<file path="config.mk">
export PLATFORM = asap7
export DESIGN_NAME = step_ctrl_gen_flat
export DESIGN_NICKNAME = d
export VERILOG_FILES = /design/src/rtl/step_ctrl_gen_if.sv /design/src/rtl/step_ctrl_gen.sv /design/src/flat_wrapper.sv
export SDC_FILE = /design/constraint.sdc
export NUM_CORES = 1
export LEC_CHECK = 0
export BUFFER_PORTS_ARGS = -buffer_cell BUFx2_ASAP7_75t_R
export CAP_MARGIN = 0
export CORE_ASPECT_RATIO = 1.1
export CORE_MARGIN = 1.5
export CORE_UTILIZATION = 35
export CORNER = TC
export DETAILED_ROUTE_END_ITERATION = 7
export SETUP_SLACK_MARGIN = 20.0
export SYNTH_ARGS = -nofsm -noshare
export SYNTH_HDL_FRONTEND = slang
export SYNTH_SLANG_ARGS = --single-unit
</file>
<file path="constraint.sdc">
# times in ps, capacitances in fF
create_clock -name CLK -period 349 [get_ports CLK]
set_clock_uncertainty 5 [all_clocks]
set_input_delay 34.9 -clock CLK [delete_from_list [all_inputs] [get_ports CLK]]
set_output_delay 34.9 -clock CLK [all_outputs]
set_load 2 [all_outputs]
</file>
<file path="src/rtl/step_ctrl_gen_if.sv">
// Driver-side bundle for step_ctrl_gen: controls in, coil pins and status out.
// HALF exists only when STEP_HALF_EN is defined.
interface step_ctrl_gen_if #(
  parameter int DIV_W = 16,
  parameter int CNT_W = 8
);
  logic             EN;
  logic [DIV_W-1:0] DIV;
  logic             SENSE;
  logic             OPP;
`ifdef STEP_HALF_EN
  logic             HALF;
`endif
  logic             STEP_A;
  logic             STEP_B;
  logic             STEP_AN;
  logic             STEP_BN;
  logic             DIR;
  logic             STEP_PULSE;
  logic [CNT_W-1:0] SENSE_CNT;

  modport master (
    output EN, DIV, SENSE, OPP,
`ifdef STEP_HALF_EN
    output HALF,
`endif
    input  STEP_A, STEP_B, STEP_AN, STEP_BN,
    input  DIR, STEP_PULSE, SENSE_CNT
  );

  modport slave (
    input  EN, DIV, SENSE, OPP,
`ifdef STEP_HALF_EN
    input  HALF,
`endif
    output STEP_A, STEP_B, STEP_AN, STEP_BN,
    output DIR, STEP_PULSE, SENSE_CNT
  );
endinterface

</file>
<file path="src/rtl/step_ctrl_gen.sv">
// Two-phase bipolar stepper phase generator with rate divider and auto-reversal.
// Define STEP_HALF_EN to add the HALF input and the 8-entry half-step table.
module step_ctrl_gen #(
  parameter int DIV_W     = 16,
  parameter int REV_LIMIT = 6,
  parameter int CNT_W     = 8
) (
  input  logic           CLK,
  input  logic           RESETN,
  step_ctrl_gen_if.slave bus
);

`ifdef STEP_HALF_EN
  localparam int IDX_W = 3;
`else
  localparam int IDX_W = 2;
`endif

  localparam logic [CNT_W-1:0] CNT_LAST =
    CNT_W'((REV_LIMIT > 0) ? REV_LIMIT - 1 : 0);
  localparam logic [CNT_W-1:0] CNT_MAX = '1;

  logic             sense_s1_q, sense_s1_d;
  logic             sense_s2_q, sense_s2_d;
  logic             sense_d3_q, sense_d3_d;
  logic             opp_s1_q, opp_s1_d;
  logic             opp_s2_q, opp_s2_d;
  logic             opp_d3_q, opp_d3_d;
  logic [DIV_W-1:0] timer_q, timer_d;
  logic [IDX_W-1:0] idx_q, idx_d;
  logic [3:0]       pat_q, pat_d;
  logic             pulse_q, pulse_d;
  logic             started_q, started_d;
  logic             dir_q, dir_d;
  logic [CNT_W-1:0] cnt_q, cnt_d;

  logic             sense_rise;
  logic             opp_edge;
  logic             tick;
  logic [IDX_W-1:0] step;

  function automatic logic [3:0] pat_lut(
    input logic [IDX_W-1:0] i
  );
    logic [3:0] p;
    p = 4'b0000;
`ifdef STEP_HALF_EN
    unique case (i)
      3'd0: p = 4'b1001;
      3'd1: p = 4'b1000;
      3'd2: p = 4'b1100;
      3'd3: p = 4'b0100;
      3'd4: p = 4'b0110;
      3'd5: p = 4'b0010;
      3'd6: p = 4'b0011;
      3'd7: p = 4'b0001;
      default: p = 4'b0000;
    endcase
`else
    unique case (i)
      2'd0: p = 4'b1001;
      2'd1: p = 4'b1100;
      2'd2: p = 4'b0110;
      2'd3: p = 4'b0011;
      default: p = 4'b0000;
    endcase
`endif
    return p;
  endfunction

  always_comb begin
    sense_s1_d = bus.SENSE;
    sense_s2_d = sense_s1_q;
    sense_d3_d = sense_s2_q;
    opp_s1_d   = bus.OPP;
    opp_s2_d   = opp_s1_q;
    opp_d3_d   = opp_s2_q;
    sense_rise = sense_s2_q & ~sense_d3_q;
    opp_edge   = opp_s2_q ^ opp_d3_q;
  end

  // >= rather than == so a DIV lowered below the running count ticks at once
  always_comb begin
    tick    = 1'b0;
    timer_d = timer_q;
    if (!bus.EN) begin
      timer_d = '0;
    end else if (timer_q >= bus.DIV) begin
      tick    = 1'b1;
      timer_d = '0;
    end else begin
      timer_d = timer_q + DIV_W'(1);
    end
  end

  // Half mode leaves an odd index with a single step to realign on full steps
  always_comb begin
`ifdef STEP_HALF_EN
    step = (bus.HALF || idx_q[0]) ? 3'd1 : 3'd2;
`else
    step = 2'd1;
`endif
  end

  always_comb begin
    idx_d     = idx_q;
    pat_d     = pat_q;
    pulse_d   = 1'b0;
    started_d = started_q;
    if (tick) begin
      pulse_d   = 1'b1;
      started_d = 1'b1;
      if (started_q) begin
        idx_d = dir_q ? idx_q + step : idx_q - step;
      end
      pat_d = pat_lut(idx_d);
    end
  end

  always_comb begin
    dir_d = dir_q;
    cnt_d = cnt_q;
    if (opp_edge) begin
      dir_d = ~dir_q;
      cnt_d = '0;
    end else if (sense_rise) begin
      if (REV_LIMIT != 0 && cnt_q == CNT_LAST) begin
        dir_d = ~dir_q;
        cnt_d = '0;
      end else if (cnt_q != CNT_MAX) begin
        cnt_d = cnt_q + CNT_W'(1);
      end
    end
  end

  // Sync chain reloads live levels in reset so release shows no false edge
  always_ff @(posedge CLK) begin
    if (!RESETN) begin
      sense_s1_q <= bus.SENSE;
      sense_s2_q <= bus.SENSE;
      sense_d3_q <= bus.SENSE;
      opp_s1_q   <= bus.OPP;
      opp_s2_q   <= bus.OPP;
      opp_d3_q   <= bus.OPP;
      timer_q    <= '0;
      idx_q      <= '0;
      pat_q      <= 4'b0000;
      pulse_q    <= 1'b0;
      started_q  <= 1'b0;
      dir_q      <= 1'b0;
      cnt_q      <= '0;
    end else begin
      sense_s1_q <= sense_s1_d;
      sense_s2_q <= sense_s2_d;
      sense_d3_q <= sense_d3_d;
      opp_s1_q   <= opp_s1_d;
      opp_s2_q   <= opp_s2_d;
      opp_d3_q   <= opp_d3_d;
      timer_q    <= timer_d;
      idx_q      <= idx_d;
      pat_q      <= pat_d;
      pulse_q    <= pulse_d;
      started_q  <= started_d;
      dir_q      <= dir_d;
      cnt_q      <= cnt_d;
    end
  end

  assign bus.STEP_A     = pat_q[3];
  assign bus.STEP_B     = pat_q[2];
  assign bus.STEP_AN    = pat_q[1];
  assign bus.STEP_BN    = pat_q[0];
  assign bus.DIR        = dir_q;
  assign bus.STEP_PULSE = pulse_q;
  assign bus.SENSE_CNT  = cnt_q;

endmodule

</file>
<file path="src/flat_wrapper.sv">
// flat-port wrapper written by rule: the top's interface ports become plain ports
module step_ctrl_gen_flat 
#(
  parameter int DIV_W     = 16,
  parameter int REV_LIMIT = 6,
  parameter int CNT_W     = 8
)
  (CLK, RESETN, bus_EN, bus_DIV, bus_SENSE, bus_OPP, bus_STEP_A, bus_STEP_B, bus_STEP_AN, bus_STEP_BN, bus_DIR, bus_STEP_PULSE, bus_SENSE_CNT);
  step_ctrl_gen_if #(.DIV_W(DIV_W), .CNT_W(CNT_W)) bus_i ();
  input  logic CLK;
  input  logic RESETN;
  input wire logic [$bits(bus_i.EN)-1:0] bus_EN;
  input wire logic [$bits(bus_i.DIV)-1:0] bus_DIV;
  input wire logic [$bits(bus_i.SENSE)-1:0] bus_SENSE;
  input wire logic [$bits(bus_i.OPP)-1:0] bus_OPP;
  output wire logic [$bits(bus_i.STEP_A)-1:0] bus_STEP_A;
  output wire logic [$bits(bus_i.STEP_B)-1:0] bus_STEP_B;
  output wire logic [$bits(bus_i.STEP_AN)-1:0] bus_STEP_AN;
  output wire logic [$bits(bus_i.STEP_BN)-1:0] bus_STEP_BN;
  output wire logic [$bits(bus_i.DIR)-1:0] bus_DIR;
  output wire logic [$bits(bus_i.STEP_PULSE)-1:0] bus_STEP_PULSE;
  output wire logic [$bits(bus_i.SENSE_CNT)-1:0] bus_SENSE_CNT;
  assign bus_i.EN = bus_EN;
  assign bus_i.DIV = bus_DIV;
  assign bus_i.SENSE = bus_SENSE;
  assign bus_i.OPP = bus_OPP;
  assign bus_STEP_A = bus_i.STEP_A;
  assign bus_STEP_B = bus_i.STEP_B;
  assign bus_STEP_AN = bus_i.STEP_AN;
  assign bus_STEP_BN = bus_i.STEP_BN;
  assign bus_DIR = bus_i.DIR;
  assign bus_STEP_PULSE = bus_i.STEP_PULSE;
  assign bus_SENSE_CNT = bus_i.SENSE_CNT;
  step_ctrl_gen #(.DIV_W(DIV_W), .REV_LIMIT(REV_LIMIT), .CNT_W(CNT_W)) u_core (.CLK(CLK), .RESETN(RESETN), .bus(bus_i));
endmodule
</file>
==> summary.txt, run 1 <==
Hold path
  • Hold Crit Start: RESETN
  • Hold Crit Depth: 2
  • Hold Crit Class: input port to flip-flop
  • Worst Hold Endpoint: u_core.opp_d3_q

Synth
  • Synth unique cells: 26
  • Synth cell count leaders: DFFHQNx1, INVx1, AND2x2, NAND2x1, AND3x1
  • Most common cell in the netlist: DFFHQNx1
  • Syn Nets: 234
  • Sequential area share after synthesis: 0.3883
  • Avg Inst Size Synth: ~0.13 µm²
  • Synth Warn #: 1
  • Ys async rst share: 0
  • Area fraction of the dominant cell type after synthesis: 0.3883
  • Synth area leaders: DFFHQNx1, XNOR2x2, AND2x2
  • Post-Synthesis Cells: between 200 and 250
  • Top_reg_cell synth: DFFHQNx1
  • Synthesized area: around 29 µm²
  • Leading area contributor after synthesis: DFFHQNx1
  • Flops & latches, synth: 38

Outcome
  • Status: finished, final reports clean

Setup path
  • Crit Reg-Reg Startpoint: u_core.timer_q[3]
  • Worst r2r dst: u_core.timer_q[15]
  • Flop2flop setup slack: 31 ps
  • Critical Path Start Type: flip-flop
  • Critical path fanouts, max: 5
  • Crit path DAT: 357 ps
  • Crit end category: flip-flop
  • Crit Path Class: flip-flop to flip-flop
  • R2R cell count: 6
  • Required @ worst endpoint: slightly below 400 ps

STA
  • FMAX: 3.140 GHz
  • RSZ-0062 raised after global routing: false
  • Endpoints failing setup: 0
  • Slew Viols, Final: 0
  • Final setup TNS: 0 ps
  • Hold Violations, Final: 0
  • Worst Tran Pin Value: 66.16 ps
  • Slew HR: 0.7933
  • WHS: about 3.2 ps
  • Period Utilization, post-route: 0.9126
  • Final min period: ~320 ps

Cells and area
  • Final Util: 0.4380
  • Cell Count, Final, Fillers Out: 332
  • Multi-input logic area: 16.55 µm²
  • Synth-to-layout area growth: 21.00%
  • Number of fill cells: around 430
  • Final net count: 284
  • Share of cells above drive strength 1: 0.4470
  • Diode count: 0
  • Flip-flop and latch area: around 11 µm²

Power and ir drop
  • Power per Cell Area: between 6000 and 7000 mW/mm²
  • VDD IR max: 1.678 mV
  • P_leak: between 30 and 40 nW

CTS
  • CTS Root Cell: BUFx2
  • Clock sinks: 38
  • CTS buffer count: 5
  • Clock Latency Late Sink: 54 ps
  • Post CTS Setup Buffer Count: 0
  • Clock transition at path regs: ~40 ps
  • CTS tree: done
  • Clock Path Buffers: 2
  • H-tree level count: 2

Die
  • Ports: 35
  • Core area: between 70 and 80 µm²
  • Die X: approximately 12 µm
  • FP Rows: 34
  • Die Ht: around 12 µm
  • Full die area: around 140 µm²
  • Initial core utilization: 0.3620

Drt
  • Via count: about 1.9k
  • Remaining antenna violation count after routing: 0
  • Routed WL: 480 µm
  • First-pass DRT Iterations: 2
  • Vias per cell: 5.687
  • Number of DRC markers in iteration 0: 20
  • DRC: 0
  • Wire per inst: ~1.4 µm

Global routing
  • Overflow after GRT: 0
  • Vias in the first global route: between 1.5k and 2k
  • Largest net degree at the start of global routing: 17
  • First-pass GRT wire length: between 800 and 900 µm
  • Total GRT Usage: 0.04374

Place
  • Placed cells: 320
  • I/O Buffers: 34
  • Routability Congestion: around 0.5
  • Dpl hpwl: approximately 390 µm

Job
  • Max-cap violations: 0
## state kept, by name, summed over array words and instances, names as in the netlist
name,cells
u_core.bus.DIR,1
u_core.bus.SENSE_CNT,8
u_core.bus.STEP_PULSE,1
u_core.idx_q,1
u_core.opp_d3_d,1
u_core.opp_d3_q,1
u_core.opp_s1_q,1
u_core.pat_q,4
u_core.sense_d3_d,1
u_core.sense_d3_q,1
u_core.sense_s1_q,1
u_core.started_q,1
u_core.timer_q,16
## layer usage
metal	routed length, µm	track usage
M2	195	0.09136
M3	226	0.08602
M4	30	0.02003
M5	27	0.01643
M6	0	0
M7	0	0
## critical path: stages, from the launching register on
cell	delay (ps)
DFFHQNx1	75
OR5x1	58
OR4x1	45
OR4x1	51
OR3x1	38
NAND2x1	13
AND2x2	22
## cell families (layout without fill, tap and decap cells)
| kind of cell | Yosys count | after routing | synth area share |
|---|---|---|---|
| xor+xnor | 20 | 20 | 0.1139 |
| fa+ha+maj | 3 | 3 | 0.01380 |
| compound gates | 36 | 36 | 0.1492 |
| simple gates | 93 | 93 | 0.2969 |
| buf+inv | 23 | 74 | 0.03781 |
| flops | 38 | 38 | 0.3883 |
## worst max-delay path by stage
stage | slack [ps] | cells after the start | startpoint | end
6_report | 31 | 6 | u_core.timer_q[3] | u_core.timer_q[15]
5_1_grt | 21 | 6 | u_core.timer_q[3] | u_core.timer_q[15]
4_1_cts | 30 | 6 | u_core.timer_q[3] | u_core.timer_q[15]
3_5_place_dp | 23 | 6 | u_core.timer_q[5] | u_core.timer_q[7]
3_3_place_gp | 23 | 6 | u_core.timer_q[0] | u_core.timer_q[10]
2_1_floorplan | 27 | 6 | u_core.timer_q[2] | u_core.timer_q[15]
## report_power, final
group,leakage (nW),switching (W),internal (W)
Clock,0.622,0.0000468,0.0000189
Combinational,22.3,0.0000117,0.0000152
Sequential,8.39,0.00000187,0.000131
Total,31.3,0.0000604,0.000165
## what timing repair did
item                                    4_1_cts  5_1_grt
gates resized for setup                       1        0
hold buffers                                  4        0
endpoints found under the setup margin        7        0
hold endpoints to repair                      4        0
## cell usage in the layout (no fill, tap or decap), drive strengths merged
master | Yosys | final
AND2 | 19 | 19
AND3 | 18 | 18
AND4 | 1 | 1
AND5 | 1 | 1
AO21 | 10 | 10
AO211 | 2 | 2
AOI21 | 4 | 4
AOI211 | 2 | 2
BUF | 2 | 50
DFFHQN | 38 | 38
INV | 21 | 24
MAJ | 3 | 3
NAND2 | 19 | 19
NOR2 | 3 | 3
OA21 | 6 | 6
OA211 | 5 | 5
OA22 | 3 | 3
OAI21 | 4 | 4
OR2 | 9 | 9
OR3 | 9 | 9
OR4 | 8 | 8
OR5 | 6 | 6
XNOR2 | 18 | 18
XOR2 | 2 | 2
## metrics by stage
| step | total power (W) | setup slack (ps) | instance area, µm² |
|---|---|---|---|
| after floorplan | 0.0001564 | 27.13 | 28.53 |
| after global placement | 0.0001644 | 22.86 | 33.45 |
| after detailed placement | 0.0001645 | 23.07 | 33.45 |
| after CTS | 0.0002279 | 30.03 | 34.53 |
| after global routing | 0.0002332 | 20.50 | 34.53 |
| final | 0.0002252 | 30.51 | 34.53 |
## final cells by class
cell class | count | share of cell area
Clock inverter | 3 | 0.007179
Inverter | 21 | 0.02660
Multi-Input combinational cell | 152 | 0.4793
Timing Repair Buffer | 45 | 0.09797
Clock buffer | 5 | 0.01056
Tap cell | 68 | 0.05743
Sequential cell | 38 | 0.3209
(Power assumes the default switching activity.)
==> run 2, diff against run 1 <==
--- a/config.mk
+++ b/config.mk
@@ -5,6 +5,7 @@
 export SDC_FILE = /design/constraint.sdc
 export NUM_CORES = 1
 export LEC_CHECK = 0
+export ABC_AREA = 1
 export BUFFER_PORTS_ARGS = -buffer_cell BUFx2_ASAP7_75t_R
 export CAP_MARGIN = 0
 export CORE_ASPECT_RATIO = 1.1
==> constraint.sdc (replaced) <==
# times in ps, capacitances in fF
create_clock -name CLK -period 349 [get_ports CLK]
set_clock_uncertainty 5 [all_clocks]
set_input_delay 34.9 -clock CLK [delete_from_list [all_inputs] [get_ports CLK]]
set_output_delay 34.9 -clock CLK [all_outputs]
set_load 5 [all_outputs]
==> summary.txt, run 2 <==
Job
  • Max-cap violations: 0

Drt
  • DRC: 0
  • Wire per inst: ~1.3 µm
  • Routed WL: ~600 µm
  • Vias per cell: between 5 and 6
  • Via count: ~2.4k
  • WL M4: roughly 34 µm
  • Post-route M2 wirelength: between 200 and 250 µm
  • WL M3: 306 µm
  • Number of DRC markers in iteration 0: between 40 and 50
  • First-pass DRT Iterations: 2
  • Remaining antenna violation count after routing: 0

Power and ir drop
  • P_leak: a little under 40 nW
  • Overall Power: around 0.00024 W
  • Power per Cell Area: 5334 mW/mm²
  • VDD IR max: around 1.8 mV

Synth
  • Synth area leaders: DFFHQNx1, NOR2x1, AOI21x1
  • Sequential area share after synthesis: 0.2707
  • Leading area contributor after synthesis: DFFHQNx1
  • Ys async rst share: 0
  • Top_reg_cell synth: DFFHQNx1
  • Synth unique cells: 28
  • Avg Inst Size Synth: 0.1233 µm²
  • Syn Nets: between 300 and 400
  • Most common cell in the netlist: INVx1
  • Flops & latches, synth: 38
  • Synthesized area: roughly 40 µm²
  • Area fraction of the dominant cell type after synthesis: 0.2707
  • Post-Synthesis Cells: ~330
  • Synth Warn #: 1
  • Synth cell count leaders: INVx1, NOR2x1, DFFHQNx1

Place
  • Post-place setup slack: about 48 ps
  • DP Area: 44.76 µm²
  • I/O Buffers: 34
  • Routability Congestion: between 0.5 and 0.6
  • Dpl hpwl: around 520 µm

STA
  • Period Utilization, post-route: 0.8520
  • Worst Tran Pin Value: about 80 ps
  • FMAX: between 3 and 4 GHz
  • WHS: roughly 3.8 ps
  • Post-route worst setup slack: about 52 ps
  • Endpoints failing setup: 0
  • RSZ-0062 raised after global routing: false
  • Slew Viols, Final: 0
  • Final setup TNS: 0 ps
  • Final min period: just under 300 ps
  • Slew HR: 0.7479
  • Hold Violations, Final: 0

Outcome
  • Status: finished, final reports clean

Hold path
  • Hold Crit Class: input port to flip-flop

Cells and area
  • Share of cells above drive strength 1: 0.2779
  • Most frequent cells in the layout: INVx1, NOR2x1, BUFx2, DFFHQNx1, NAND2x1
  • Final instance area: 45.68 µm²
  • Diode count: 0
  • Final net count: slightly below 400
  • Largest Register: u_core.timer_q
  • Largest register FFs: 16
  • Commonest non-fill, non-tap cell in the layout: INVx1
  • Synth-to-layout area growth: 11.57%

CTS
  • Clock transition at path regs: roughly 21 ps
  • Clock sinks: 38
  • CTS Root Cell: BUFx4
  • H-tree level count: 2
  • Post CTS Setup Buffer Count: 0
  • Clock Path Buffers: 2
  • Clock Latency Late Sink: ~55 ps
  • CTS tree: done
  • CTS buffer count: 5

Die
  • Die Ht: between 10 and 15 µm
  • Core area: 113.6 µm²
  • Die X: approximately 13 µm
  • Ports: 35
  • Full die area: about 190 µm²
  • FP Rows: between 40 and 50
  • Initial core utilization: 0.3605

Setup path
  • Crit Path Class: flip-flop to flip-flop
  • Critical path fanouts, max: 6
  • Crit path DAT: 336 ps
  • Required @ worst endpoint: between 300 and 400 ps
  • Critical Path Start Type: flip-flop
  • Crit end category: flip-flop

Global routing
  • Vias in the first global route: around 2.4k
  • Overflow after GRT: 0
  • First-pass GRT wire length: between 1000 and 1500 µm
  • Largest net degree at the start of global routing: 14
  • Total GRT Usage: 0.04078
==> run 2: changes by cell type after synthesis, moves of 6 or more <==
cell / change
XOR2x1: +8
OR3x1: -8
XOR2x2: +7
NAND3x1: +11
AND3x1: -13
AND3x4: +8
OR5x1: -6
AOI21x1: +23
OAI21x1: +23
OR2x2: -9
INVx1: +38
OR4x1: -8
NAND2x1: +16
NOR2x1: +36
==> run 2: final cells by class <==
class | count | area (µm²)
Sequential cell | 38 | 11.08
Clock buffer | 6 | 0.6269
Tap cell | 82 | 2.391
Inverter | 61 | 2.697
Timing Repair Buffer | 39 | 2.858
Multi-Input combinational cell | 223 | 26.03
Fill cell | 570 | 67.90
==> run 2: cells by family after synthesis <==
group                     synth area share
AOI/OAI and AO/OA                   0.1877
xor gates and xnor gates            0.1129
buffers and inverters              0.09366
DFF                                 0.2707
and+or+nand+nor                     0.3351
==> run 2: routing by layer <==
metal	up-vias	part of all wire	track usage
M1	1084	-	-
M2	1266	0.39	0.08194
M3	66	0.51	0.08556
M4	24	0.057	0.01236
M5	0	0.043	0.01839
M6	0	0	0
M7	-	0	0
==> run 2: power by group <==
| part | internal (W) | switching (W) |
|---|---|---|
| Clock | 0.0000313 | 0.0000396 |
| Combinational | 0.0000160 | 0.0000236 |
| Sequential | 0.000131 | 0.00000232 |
==> run 2: path summary, 6_finish.rpt <==
path,start,endpoint,slack (ps),depth (start not counted)
max reg2reg,u_core.timer_q[0],u_core.timer_q[11],52,8
min reg2reg,u_core.bus.SENSE_CNT[3],u_core.bus.SENSE_CNT[3],53,1
max,u_core.timer_q[0],u_core.timer_q[11],52,8
min,RESETN,u_core.bus.DIR,4,3
==> run 2: worst max-delay path, cell delays in order, from the launching register on <==
cell      delay, ps
DFFHQNx1         74
NOR2x1           27
NAND2x1          26
NOR2x1           21
AND3x1           36
NAND2x2          30
NOR2x1           27
INVx1            14
AND3x1           25
==> run 2: per-stage QoR <==
step,utilization,instances
global route,0.4022,449
finish,0.4022,449
floorplan,-,332
global placement,0.3941,439
detailed placement,0.3941,439
CTS,0.4022,449
==> run 2: what timing repair did <==
| action | in CTS | in global routing |
|---|---|---|
| hold endpoints to repair | 2 | 0 |
| gates resized for setup | 0 | 0 |
| hold buffers | 4 | 0 |
==> run 3, diff against run 2 <==
--- a/config.mk
+++ b/config.mk
@@ -13,6 +13,7 @@
 export CORE_UTILIZATION = 35
 export CORNER = TC
 export DETAILED_ROUTE_END_ITERATION = 7
+export RECOVER_POWER = 100
 export SETUP_SLACK_MARGIN = 20.0
 export SYNTH_ARGS = -nofsm -noshare
 export SYNTH_HDL_FRONTEND = slang
==> summary.txt, run 3 (same netlist as run 2, synthesis figures left out) <==
Global routing
  • Vias in the first global route: around 2.4k
  • Largest net degree at the start of global routing: 14
  • Overflow after GRT: 0
  • First-pass GRT wire length: 1035 µm
  • Total GRT Usage: 0.04078

Drt
  • Routed WL: 601 µm
  • Wire per inst: ~1.3 µm
  • First-pass DRT Iterations: 2
  • Number of DRC markers in iteration 0: 45
  • Remaining antenna violation count after routing: 0
  • Via count: approximately 2.5k
  • DRC: 0
  • Vias per cell: 5.461

CTS
  • Clock Path Buffers: 2
  • Post-CTS sizing: 0
  • CTS Root Cell: BUFx4
  • CTS tree: done
  • Clock Latency Late Sink: between 50 and 60 ps
  • CTS buffer count: 5
  • Clock transition at path regs: ~21 ps
  • H-tree level count: 2
  • Post CTS Setup Buffer Count: 0
  • Clock sinks: 38
  • Hold_buf cts: 4

Setup path
  • R2R cell count: 8
  • Worst setup path startpoint: u_core.timer_q[0]
  • Worst r2r dst: u_core.timer_q[11]
  • Crit Reg-Reg Startpoint: u_core.timer_q[0]
  • Flop2flop setup slack: between 30 and 40 ps
  • Crit end category: flip-flop
  • Crit path DAT: ~350 ps
  • Critical path fanouts, max: 6
  • Critical Path Start Type: flip-flop
  • Setup crit end: u_core.timer_q[11]
  • Required @ worst endpoint: just under 400 ps
  • Crit Path Class: flip-flop to flip-flop

Power and ir drop
  • Switching share of power: 0.2684
  • Seq pwr share: 0.547
  • Gate power share: 0.162
  • Power per Cell Area: ~5300 mW/mm²
  • Clock share of power: 0.291
  • Switching Power: ~0.000065 W
  • Int Pwr: approximately 0.00018 W
  • P_leak: roughly 39 nW
  • VDD IR max: between 1.5 and 2 mV

Cells and area
  • Synth-to-layout area growth: 11.22%
  • Final net count: 389
  • Largest Register: u_core.timer_q
  • Commonest non-fill, non-tap cell in the layout: INVx1
  • Largest register FFs: 16
  • Share of cells above drive strength 1: 0.2670
  • Most frequent cells in the layout: INVx1, NOR2x1, BUFx2, DFFHQNx1, NAND2x1
  • Cell Count, Final, Fillers Out: about 450
  • Diode count: 0

STA
  • Final setup TNS: 0 ps
  • Endpoints failing setup: 0
  • Slew HR: 0.7481
  • RSZ-0062 raised after global routing: false
  • FMAX: 3.219 GHz
  • Final min period: 310.7 ps
  • Hold Violations, Final: 0
  • Slew Viols, Final: 0
  • Period Utilization, post-route: 0.8902
  • Worst Tran Pin Value: roughly 80 ps

Die
  • Initial core utilization: 0.3605
  • FP Rows: 41
  • Core area: 113.6 µm²
  • Full die area: between 150 and 200 µm²
  • Die X: between 10 and 15 µm
  • Ports: 35
  • Die Ht: approximately 14 µm

Outcome
  • Status: finished, final reports clean

Place
  • Dpl hpwl: 524.3 µm
  • Placed cells: 439
  • Routability Congestion: between 0.5 and 0.6
  • I/O Buffers: 34

Hold path
  • Hold Crit Depth: 3
  • Hold Crit Class: input port to flip-flop

Job
  • Max-cap violations: 0
==> run 3: power groups by stage <==
stage               Clock (W)  Sequential (W)  Combinational (W)
detailed placement          0        0.000138          0.0000394
global placement            0        0.000138          0.0000392
CTS                 0.0000734        0.000133          0.0000402
global route        0.0000768        0.000133          0.0000419
finish              0.0000709        0.000133          0.0000394
floorplan                   0        0.000138          0.0000302
==> run 3: through the flow <==
| stage | util | area [µm²] | power, W | hold WS [ps] | setup slack [ps] |
|---|---|---|---|---|---|
| finish | 0.4009 | 45.53 | 0.0002434 | 3.800 | 38.33 |
| detailed placement | 0.3941 | 44.76 | 0.0001778 | 37.07 | 47.79 |
| floorplan | - | 40.94 | 0.0001683 | 19.29 | 48.51 |
| global route | 0.4009 | 45.53 | 0.0002519 | 1.546 | 22.49 |
| global placement | 0.3941 | 44.76 | 0.0001776 | 36.92 | 48.30 |
| CTS | 0.4022 | 45.68 | 0.0002467 | 1.995 | 50.45 |
==> run 3: layout make-up <==
cell class / instances / area, µm²
fillers: 570 / 68.04
multi-input cells: 223 / 25.91
flip-flops and latches: 38 / 11.08
repair buffers: 39 / 2.858
inverters: 61 / 2.668
well taps: 82 / 2.391
clock buffers: 6 / 0.6269
==> run 3: critical path, stage by stage, from the launching register on <==
cell and delay, ps:
DFFHQNx1 74, NOR2x1 27, NAND2x1 26, NOR2x1 21, AND3x1 33, NAND2x1 39
NOR2x1 34, INVx1 14, AND3x1 25
==> run 3: layer usage <==
metal,GRT usage,part of all wire,vias up,wire length (µm)
M7,0,0,-,0
M6,0,0,0,0
M5,0.01839,0.043,0,26
M4,0.01236,0.057,24,34
M3,0.08556,0.51,64,306
M2,0.08194,0.39,1279,233
M1,-,-,1085,-
==> run 3: how the worst min path moves through the flow <==
stage | start | slack (ps) | to
after global routing | RESETN | 2 | u_core.bus.DIR
after floorplan | bus_OPP | 19 | u_core.opp_s1_q
after detailed placement | bus_OPP | 37 | u_core.opp_s1_q
after CTS | RESETN | 2 | u_core.bus.DIR
final | RESETN | 4 | u_core.bus.DIR
after global placement | bus_OPP | 37 | u_core.opp_s1_q
